<file path="src/rtl/rr_tdm_demux.sv">
// rr_tdm_demux: de-interleaves a round-robin TDM word stream into one registered word per channel.
// Latency: din captured at edge t shows on dout with dout_valid at t+1; sync_in to dout_valid[0] is PIPE_DELAY+1 cycles.
// Backpressure: none; one word is accepted per cycle while locked, and din is dropped while unlocked.
//
// Ports:
//   clk, rst     single clock, synchronous active-high reset
//   sync_in      one-cycle pulse marking the upstream cycle that selects channel 0
//   din          TDM data word, one per cycle
//   dout         channel k held at bits [k*DATA_WIDTH +: DATA_WIDTH]
//   dout_valid   bit k pulses when channel k updates
//   frame_valid  pulses with the capture into the last channel of an unbroken frame
//   locked       slot counter aligned
//   sync_err     pulses when a delayed sync lands on a non-zero slot
module rr_tdm_demux #(
  parameter int DATA_WIDTH   = 16,
  parameter int NUM_CHANNELS = 2,
  parameter int PIPE_DELAY   = 2
) (
  input  logic                               clk,
  input  logic                               rst,
  input  logic                               sync_in,
  input  logic [DATA_WIDTH-1:0]              din,
  output logic [NUM_CHANNELS*DATA_WIDTH-1:0] dout,
  output logic [NUM_CHANNELS-1:0]            dout_valid,
  output logic                               frame_valid,
  output logic                               locked,
  output logic                               sync_err
);

  localparam int SLOT_W = (NUM_CHANNELS > 1) ? $clog2(NUM_CHANNELS) : 1;
  localparam logic [SLOT_W-1:0] LAST_SLOT = SLOT_W'(NUM_CHANNELS - 1);
  localparam logic [SLOT_W-1:0] ONE_SLOT  = SLOT_W'(1);

  typedef enum logic {UNLOCKED, LOCKED} state_t;

  state_t                  state, state_nxt;
  logic [SLOT_W-1:0]       slot, slot_nxt, cap_ch;
  logic                    cap, err;
  logic [NUM_CHANNELS-1:0] dv_nxt;
  logic [PIPE_DELAY-1:0]   sync_sr;
  logic                    sync_d;
  logic [DATA_WIDTH-1:0]   chan [NUM_CHANNELS];

  // Delay line output lines the sync up with the channel-0 word on din.
  assign sync_d = sync_sr[PIPE_DELAY-1];
  assign locked = (state == LOCKED);

  for (genvar k = 0; k < NUM_CHANNELS; k++) begin : g_dout
    assign dout[k*DATA_WIDTH +: DATA_WIDTH] = chan[k];
  end

  always_comb begin
    state_nxt = state;
    slot_nxt  = slot;
    cap       = 1'b0;
    cap_ch    = slot;
    err       = 1'b0;
    dv_nxt    = '0;
    case (state)
      UNLOCKED: begin
        if (sync_d) begin
          cap       = 1'b1;
          cap_ch    = '0;
          slot_nxt  = ONE_SLOT;
          state_nxt = LOCKED;
        end
      end
      LOCKED: begin
        cap = 1'b1;
        if (sync_d && (slot != '0)) begin
          // Realign: this word starts a new frame. The partial frame can never
          // reach the last slot, so it produces no frame_valid.
          err      = 1'b1;
          cap_ch   = '0;
          slot_nxt = ONE_SLOT;
        end else begin
          // A sync on slot 0 agrees with the free-running count.
          slot_nxt = (slot == LAST_SLOT) ? '0 : slot + ONE_SLOT;
        end
      end
      default: state_nxt = UNLOCKED;
    endcase
    if (cap) dv_nxt[cap_ch] = 1'b1;
  end

  always_ff @(posedge clk) begin
    if (rst) begin
      state       <= UNLOCKED;
      slot        <= '0;
      sync_sr     <= '0;
      dout_valid  <= '0;
      frame_valid <= 1'b0;
      sync_err    <= 1'b0;
      for (int k = 0; k < NUM_CHANNELS; k++) chan[k] <= '0;
    end else begin
      state       <= state_nxt;
      slot        <= slot_nxt;
      sync_sr[0]  <= sync_in;
      for (int i = 1; i < PIPE_DELAY; i++) sync_sr[i] <= sync_sr[i-1];
      dout_valid  <= dv_nxt;
      frame_valid <= cap && (cap_ch == LAST_SLOT);
      sync_err    <= err;
      if (cap) chan[cap_ch] <= din;
    end
  end

endmodule

</file>
<file path="config.mk">
export PLATFORM = ihp-sg13g2
export DESIGN_NAME = rr_tdm_demux
export DESIGN_NICKNAME = d
export VERILOG_FILES = /design/src/rtl/rr_tdm_demux.sv
export SDC_FILE = /design/constraint.sdc
export NUM_CORES = 1
export LEC_CHECK = 0
export BUFFER_PORTS_ARGS = -buffer_cell sg13g2_buf_4
export CAP_MARGIN = 5
export CORE_UTILIZATION = 40
export CTS_CLUSTER_DIAMETER = 80
export CTS_CLUSTER_SIZE = 5
export DETAILED_ROUTE_END_ITERATION = 10
export HOLD_SLACK_MARGIN = 0.02
export SETUP_SLACK_MARGIN = 0.1
export SLEW_MARGIN = 40
export SYNTH_ARGS = -nofsm -noshare
export SYNTH_HDL_FRONTEND = slang
export SYNTH_SLANG_ARGS = --single-unit
</file>
<file path="constraint.sdc">
create_clock -name clk -period 1.1 [get_ports clk]
set_input_delay 0.055 -clock clk [delete_from_list [all_inputs] [get_ports clk]]
set_output_delay 0.055 -clock clk [all_outputs]
set_load 0.01 [all_outputs]
</file>
# --- Yosys cells after proc, flatten, opt, wreduce, memory -nomap -nowiden ---
# Memory sizes are Yosys's and may differ from the RTL's.
# Cells that the tools add are included.
# W data, S select, Z words.
word_totals:
  ff_bits: 8
  ramBits: 32
  in_bits: 19
  output_inout_bits: 37
  elab_cells: 40
  mem_count: 1
memory_table:
  columns: ["name", "depth", "word_bits", "rd", "rd_clocked_by_memory_dff", "write_ports", "line_no", "text"]
  rows:
  - ["chan", 2, 16, 2, 0, 2, "42", "logic [DATA_WIDTH-1:0] chan [NUM_CHANNELS];"]
op_classes:
  addsub: 1
  order_cmp: 2
  n_eq_ne: 1
  mux: 21
  bitwise: 2
  reduce_logical: 6
ops:
  columns: ["op", "n"]
  rows:
  - ["$mux W1", 16]
  - ["$mux W16", 1]
  - ["$reduce_or A16 Y1", 1]
  - ["$pmux W1 S2", 3]
  - ["$reduce_or A2 Y1", 2]
  - ["$logic_and A1 B1 Y1", 3]
  - ["$lt A1 B2 Y1 const B", 1]
  - ["$ne A2 B2 Y1 const B", 1]
  - ["$not A1 Y1", 2]
  - ["$add A1 B1 Y1 const B", 1]
  - ["$demux W1 S1", 1]
  - ["$ge A1 B1 Y1 const B", 1]

# --- Depth between registers and ports, before layout ---
# Gate-level depths: netlist (run 1).
logic_depth:
  ltp_word: 7
  depth_mapped: 5

# --- Least setup slack after synthesis (run 1) ---
# No wires, ideal clock.
synth_timing:
  path_kind: "flip-flop to flip-flop"
  start: "register state (netlist: locked)"
  end: "memory chan[1][6]"
  setup_time_ps: 118
  arrival_ps: 730
  required_ps: 982
  slack_ps: 251
  path_stages_with_launch: 6
  n_path_buf: 2
  cell_sequence: "dfrbpq_1 nand2_2 nand2b_2 buf_8 buf_16 mux2_1"
synth_rtl:
  columns: ["item", "line_no", "text"]
  rows:
  - ["from (decl)", "36", "state_t state, state_nxt;"]
  - ["from (signal assigned)", "96", "state <= state_nxt;"]
  - ["to (decl)", "42", null]

==> flow_summary.ini, run 1 <==
[worst_setup_path]
worstPathArrival_ns = 1.01
path_delay_family = simple AND/OR/NAND/NOR gates
end_kind = flop
r2r-end = chan[1][4]
worst-path-max-fanout = 7
timing.rr.start = locked
cp-start-kind = flop
cpPeakStageDelay_ns = 0.24
r2r_cells = 4
slowest_stage = dfrbpq_1
worst_ep_required_time_ns = 1.21
crit_chain = nand2_2, nand2b_2, buf_2, mux2_1
critPathKind = reg2reg
rrSetupSlack_ns = 0.20
path_buf_inv = 1

[detailed_routing]
avgViaCountPerCell = 4.61
drt-pass1-iter-count = 4
drt-metal2-wl_um = 2810
drt_iter0_drc = 45
vias = 1190
wl_metal4_um = 37
routed.top_layer = Metal4
drc_errors = 0
wl_um = 5500
wl_per_cell_um = 21.3
drtAntennaViolNets = 0
dr_wl_metal3_um = 2650

[clock_network]
root_buffer = buf_4
cts_sinks = 40
cts_tree = built
cts.clk_slew.worst_paths_ns = 0.04
clock_latency_ns = 0.23
cts_inserted_buffers = 9
cts-resized-gates = 0
clockBufferDepth = 2
htreeDepth = 3

[status]
status = complete, no violations

[logic_synthesis]
synth_cell_types = 18
syn_area_um2 = 3280
synth.area.top_cells = dfrbpq_1 (60%), mux2_1 (14%), nor2b_1 (14%), mux2_2 (3.7%), buf_8 (1.4%)
syn_avg_cell_area_um2 = 22.6
synth-compound-area-share = 0.00996
synth_commonest_cells = nor2b_1 (50), dfrbpq_1 (40), mux2_1 (26)
ys_ff_latch = 40
synth_comb_area_leader = multiplexers
netlist_instances = 145
synth_most_common_cell = nor2b_1
synth-xor-area-share = 0.00443
synth_ff_type = dfrbpq_1
yosys.area_share.simple = 0.157
muxShareOfSynthArea = 0.180
yosysWarnings = 1
seq_area_frac_synth = 0.598
synth_top_area_cell = dfrbpq_1
yosys.area.top_type_share = 0.598

[grt]
grt_max_degree = 9
grt_pass1_vias = 1380
gr-total-overflow = 0
grt_pass1_wl_um = 8630
antenna_found_initial = 0
grt_use_total = 0.0527

[floorplanning]
die-height_um = 126
core_um2 = 7850
start_util = 0.418
die_w_um = 126
ioPinCount = 56
num_rows = 23
tap_cells = 0
die-area_um2 = 15800

[power_and_ir_drop]
power.share.clock = 0.213
switching_share = 0.150
p_int_uw = 2490
p_leak_uw = 0.242
power_frac_seq = 0.701
ir_drop_v = 0.00387
cellPowerDensity_nw_per_um2 = 649
switchingPower_uw = 441
finalPower_uw = 2930
combPwrFrac = 0.086

[finish]
fin_nets = 279
diodes = 0
fillCellCount = 415
syn2layout_area_growth_pct = 37.6
drive_gt1_frac = 0.306
design_area_um2 = 4510

[hold_path]
hold_class = in2reg
min_from = rst
holdPathStages = 3
min_to = chan[1][15]

[timing]
report.final.slew_viol_count = 0
worst_pin_slew_ns = 0.185
totalNegativeSetupSlack_ns = 0
period_minus_slack_ns = 0.904
fin_skew_ns = 0.00290
drv_fanout = 0
max-slew-margin-rel = 0.926
rsz0062_at_grt = no
hold_violations = 0
fmaxAchievable_mhz = 1110
fin_crit_sh = 0.822
setup_viol = 0

[placement]
dp_hpwl_um = 4320
placed_area_um2 = 4330
portBuffers = 55
place_congestion = 0.501

[flow_run]
max-cap-violations = 0
[how the worst max path moves through the flow]
stage            from     endpoint  cells after the start
2_1_floorplan  locked   chan[1][6]                      5
3_3_place_gp   locked  chan[1][11]                      4
3_5_place_dp   locked   chan[1][4]                      4
4_1_cts        locked   chan[1][4]                      4
5_1_grt        locked   chan[1][4]                      4
6_report       locked   chan[1][4]                      4
[final cells by class]
cell class,count,area [µm²],area share
inverter,3,18.1,0.00402
sequential,40,1960,0.434
tie,40,290,0.0644
multi-input combinational,92,1150,0.255
clock buffer,9,131,0.0290
timing repair buffer,74,960,0.213
[per-stage QoR]
stage	utilization	worst slack, ns	instances	hold WS (ns)
after floorplan	-	0.251	184	0.145
after global placement	0.552	0.172	243	0.209
after detailed placement	0.552	0.152	243	0.210
after CTS	0.570	0.138	253	0.0848
after global routing	0.575	0.127	258	0.0789
final	0.575	0.196	258	0.0944
[layout by cell type, fill, tap and decap left out]
cell type / count
a21oi_1: 2
a21oi_2: 1
buf_1: 13
buf_2: 4
buf_4: 65
dfrbpq_1: 40
dlygate4sd3_1: 1
inv_1: 2
inv_2: 1
mux2_1: 26
mux2_2: 6
nand2_2: 1
nand2b_2: 1
nor2_1: 1
nor2b_1: 50
nor3_1: 3
tiehi: 40
xnor2_1: 1
[repair_timing]
action | in CTS | in global routing
setup endpoints to repair | 0 | 5
endpoints found under the hold margin | 1 | 0
hold buffers | 1 | 0
setup buffers | 0 | 5
[worst register-to-register path: stages, from the launching register on]
cell      delay, ns
dfrbpq_1       0.24
nand2_2        0.09
nand2b_2       0.17
buf_2          0.14
mux2_1         0.14
[flip-flops by register name, indices dropped and copies added (netlist names)]
name         count
chan            32
dout_valid       2
frame_valid      1
locked           1
slot             1
sync_err         1
sync_sr          2
[kinds of logic after synthesis]
group,after synthesis
simple gates,56
flops,40
mux,32
buf+inv,12
compound gates,3
xor+xnor,1
other cells,1
[power by group through the flow]
stage	Sequential, µW	Clock [µW]	Combinational [µW]
6_report	2050	624	252
5_1_grt	2050	718	277
4_1_cts	2050	653	255
3_5_place_dp	2080	0	252
3_3_place_gp	2080	0	252
2_1_floorplan	2080	0	137
[routing by layer]
layer / GRT usage / vias to the layer above
Metal3: 0.0894 / 2
Metal5: 0 / -
Metal4: 0 / 0
Metal1: - / 690
Metal2: 0.126 / 498
Power figures use the tool's default switching activity.
==> run 2, diff against run 1 <==
- PLACE_DENSITY: not set -> 0.67
- clock period: 1.1 -> 0.8 ns (I/O delays scaled with it)
==> flow_summary.ini, run 2 (synthesized netlist as in run 1, its figures left out) <==
[status]
status = complete, no violations

[timing]
report.final.slew_viol_count = 0
max-slew-margin-rel = 0.948
fin_skew_ns = 0.00535
period_minus_slack_ns = 0.776
fin_crit_sh = 0.970
totalNegativeSetupSlack_ns = 0
worst_pin_slew_ns = 0.130
fin_ws_ns = 0.0243
rsz0062_at_grt = yes
hold_violations = 0
fmaxAchievable_mhz = 1290
drv_fanout = 0
setup_viol = 0

[worst_setup_path]
r2r-end = chan[1][3]
path_buf_inv = 1
slowest_stage = dfrbpq_2
cp-start-kind = flop
rrSetupSlack_ns = 0.02
worst-path-max-fanout = 8
worst_ep_required_time_ns = 0.91
end_kind = flop
worstPathArrival_ns = 0.88
timing.rr.start = slot
critical_path_depth = 4
cpPeakStageDelay_ns = 0.20
path_delay_family = flip-flops
crit_path_end = chan[1][3]
critPathKind = reg2reg
critPathLaunch = slot
r2r_cells = 4
crit_chain = nand2_2, nand2b_2, buf_8, mux2_1

[grt]
grt_pass1_vias = 1350
grt_max_degree = 9
grt_use_total = 0.0537
gr-total-overflow = 0
antenna_found_initial = 0
grt_pass1_wl_um = 8800

[detailed_routing]
drtAntennaViolNets = 0
avgViaCountPerCell = 4.44
drt-pass1-iter-count = 4
drt_iter0_drc = 35
wl_per_cell_um = 21.3
vias = 1194
drc_errors = 0
wl_um = 5730

[power_and_ir_drop]
ir_drop_v = 0.0119
p_leak_uw = 0.230
cellPowerDensity_nw_per_um2 = 891

[finish]
mostFrequentLayoutCell = buf_4
multi_input_area_um2 = 1150
fillCellCount = 424
largest_register_ff_count = 32
design_area_um2 = 4670
final_cell_mix = buf_4 (64), nor2b_1 (50), tiehi (40)
seqCellArea_um2 = 1960
syn2layout_area_growth_pct = 42.3
drive_gt1_frac = 0.312
top_regs = chan: 32 flops, dout_valid: 2 flops, sync_sr: 2 flops
fin_nets = 284
regMostFlops = chan
diodes = 0

[placement]
portBuffers = 55
place_congestion = 0.493
dp_hpwl_um = 4590
placed_area_um2 = 4430
place_ws_ns = 0.0109

[clock_network]
cts_tree = built
cts.clk_slew.worst_paths_ns = 0.04
clock_latency_ns = 0.23
clockBufferDepth = 2
root_buffer = buf_4
cts_sinks = 40
htreeDepth = 3
cts_inserted_buffers = 9

[floorplanning]
core_um2 = 7850
die-height_um = 126
tap_cells = 0
start_util = 0.418
ioPinCount = 56
die_w_um = 126
die-area_um2 = 15800
num_rows = 23

[hold_path]
hold_class = in2reg

[flow_run]
max-cap-violations = 0
[run 2: cell types whose count changed in the layout (fill, tap and decap cells not counted)]
cell / change
buf_1: +8
buf_8: +5
dfrbpq_1: -2
dfrbpq_2: +2
buf_2: -1
buf_4: -1
[run 2: cell type report]
| type | count | share of cell area |
|---|---|---|
| flip-flops and latches | 40 | 0.421 |
| multi-input cells | 92 | 0.247 |
| repair buffers | 79 | 0.229 |
| tie cells | 40 | 0.0622 |
| clock buffers | 15 | 0.0373 |
| inverters | 3 | 0.00389 |
[run 2: timing repair]
item,in CTS,in global routing
hold endpoints to repair,1,0
pin swaps,2,1
setup buffers,4,0
gates resized for setup,2,1
setup endpoints to repair,29,33
hold buffers,1,0
[run 2: worst register-to-register path, stage by stage (launching register included)]
cell and delay [ns]:
dfrbpq_2 0.20, nand2_2 0.06, nand2b_2 0.14, buf_8 0.12, mux2_1 0.14
[run 2: report_power, final]
part | internal [µW] | switching [µW]
Combinational | 239 | 142
Sequential | 2790 | 26.8
Clock | 496 | 461
Total | 3530 | 629
[run 2: layer usage]
| layer | vias to the layer above | track usage | wire length [µm] |
|---|---|---|---|
| Metal5 | - | 0 | 0 |
| Metal4 | 0 | 0 | 20 |
| Metal3 | 4 | 0.0876 | 2660 |
| Metal2 | 482 | 0.133 | 3050 |
| Metal1 | 708 | - | - |
[run 2: worst min-delay path by stage]
stage                     startpoint    endpoint  slack (ns)  cells past startpoint
final                         din[3]  chan[0][3]        0.08                      3
after global routing          din[0]  chan[1][0]        0.06                      3
after CTS                     din[3]  chan[0][3]        0.07                      3
after detailed placement     sync_in  sync_sr[0]        0.20                      2
after global placement       sync_in  sync_sr[0]        0.20                      2
after floorplan              sync_in  sync_sr[0]        0.13                      1
[run 2: through the flow]
| stage | util | std cells | hold WS (ns) | total power [µW] |
|---|---|---|---|---|
| 2_1_floorplan | - | 184 | 0.130 | 3050 |
| 3_3_place_gp | 0.564 | 249 | 0.196 | 3220 |
| 3_5_place_dp | 0.564 | 249 | 0.199 | 3230 |
| 4_1_cts | 0.595 | 269 | 0.0729 | 4190 |
| 5_1_grt | 0.595 | 269 | 0.0603 | 4310 |
| 6_report | 0.595 | 269 | 0.0816 | 4160 |
==> run 3, diff against run 2 <==
- CORE_MARGIN: not set -> 22
- REMOVE_ABC_BUFFERS: not set -> 1
==> flow_summary.ini, run 3 (synthesized netlist as in run 1, its figures left out) <==
[power_and_ir_drop]
ir_drop_v = 0.00755
finalPower_uw = 4040
power.share.clock = 0.206
power_frac_seq = 0.698
switching_share = 0.145
switchingPower_uw = 588
p_int_uw = 3450
combPwrFrac = 0.096
p_leak_uw = 0.234
cellPowerDensity_nw_per_um2 = 872

[detailed_routing]
wl_per_cell_um = 21.8
vias = 1185
drc_errors = 0
wl_um = 5720
drtAntennaViolNets = 0
drt-pass1-iter-count = 6
avgViaCountPerCell = 4.52
drt_iter0_drc = 67

[finish]
final_cell_mix = buf_4 (64), nor2b_1 (50), tiehi (40)
top_regs = chan: 32 flops, dout_valid: 2 flops, sync_sr: 2 flops
diodes = 0
fin_nets = 283
mostFrequentLayoutCell = buf_4
regMostFlops = chan
drive_gt1_frac = 0.328
syn2layout_area_growth_pct = 41.3
largest_register_ff_count = 32

[grt]
gr-total-overflow = 0
grt_max_degree = 9
grt_pass1_wl_um = 8680
grt_use_total = 0.0464
grt_pass1_vias = 1288
antenna_found_initial = 0

[timing]
setup_viol = 0
drv_fanout = 0
fin_skew_ns = 0.00349
worst_pin_slew_ns = 0.158
period_minus_slack_ns = 0.770
fin_ws_ns = 0.0301
hold_violations = 0
fmaxAchievable_mhz = 1300
fin_crit_sh = 0.962
rsz0062_at_grt = yes
report.final.slew_viol_count = 0
max-slew-margin-rel = 0.937

[hold_path]
hold_class = in2reg

[clock_network]
cts_sinks = 40
cts_tree = built
cts.clk_slew.worst_paths_ns = 0.04
cts_inserted_buffers = 9
clockBufferDepth = 2
htreeDepth = 3
clock_latency_ns = 0.22
root_buffer = buf_4

[worst_setup_path]
end_kind = flop
worst_ep_required_time_ns = 0.91
cp-start-kind = flop
crit_chain = inv_2, a21oi_2, buf_8, mux2_1
worstPathArrival_ns = 0.88
cpPeakStageDelay_ns = 0.20
path_buf_inv = 2
path_delay_family = flip-flops
worst-path-max-fanout = 7
slowest_stage = dfrbpq_2
critPathKind = reg2reg

[floorplanning]
tap_cells = 0
core_um2 = 7850
start_util = 0.418
num_rows = 23
die_w_um = 135
ioPinCount = 56
die-area_um2 = 18100
die-height_um = 135

[flow_run]
max-cap-violations = 0

[status]
status = complete, no violations

[placement]
place_congestion = 0.513
place_ws_ns = -0.00843
portBuffers = 55
dp_hpwl_um = 4720
-- run 3: final cells by class --
| cell class | instances | area [µm²] |
|---|---|---|
| clock buffers | 9 | 131 |
| fillers | 424 | 3210 |
| inverters | 3 | 18.1 |
| multi-input cells | 92 | 1150 |
| flip-flops and latches | 40 | 1970 |
| tie cells | 40 | 290 |
| repair buffers | 78 | 1080 |
-- run 3: power groups by stage --
stage | Combinational, µW | Clock, µW | Sequential [µW]
finish | 387 | 832 | 2820
floorplan | 153 | 0 | 2860
global placement | 360 | 0 | 2850
CTS | 392 | 874 | 2820
detailed placement | 364 | 0 | 2850
global route | 419 | 939 | 2820
-- run 3: what timing repair did --
action | 4_1_cts | 5_1_grt
endpoints found under the setup margin | 31 | 33
setup buffers | 3 | 1
pin swaps | 1 | 1
resized for setup | 10 | 0
endpoints found under the hold margin | 1 | 0
hold buffers | 1 | 0
-- run 3: layer usage --
metal | routed length, µm | vias to the layer above | track usage
Metal1 | - | 698 | -
Metal2 | 2950 | 483 | 0.112
Metal3 | 2720 | 4 | 0.0777
Metal4 | 39 | 0 | 0
Metal5 | 0 | - | 0
-- run 3: stage by stage --
step / TNS (ns) / hold WS, ns / utilization / cells / cell area, µm²
global placement: 0 / 0.194 / 0.560 / 248 / 4390
CTS: 0 / 0.0735 / 0.590 / 261 / 4630
floorplan: -3.23 / 0.0927 / - / 175 / 3420
global route: -0.0325 / 0.0618 / 0.591 / 262 / 4630
finish: 0 / 0.0847 / 0.591 / 262 / 4630
detailed placement: -0.0204 / 0.196 / 0.560 / 248 / 4390
-- run 3: final timing paths --
check,startpoint,to,slack [ns],depth (start not counted)
worst max-delay path,slot,chan[0][8],0.03,4
worst min-delay path,din[2],chan[1][2],0.08,3
worst max register to register,slot,chan[0][8],0.03,4
worst min register to register,sync_sr[0],sync_sr[1],0.26,1
-- run 3: tightest hold or removal path, cell delays in order --
cell and delay, ns:
buf_4 0.05, nor2b_1 0.07, mux2_1 0.11
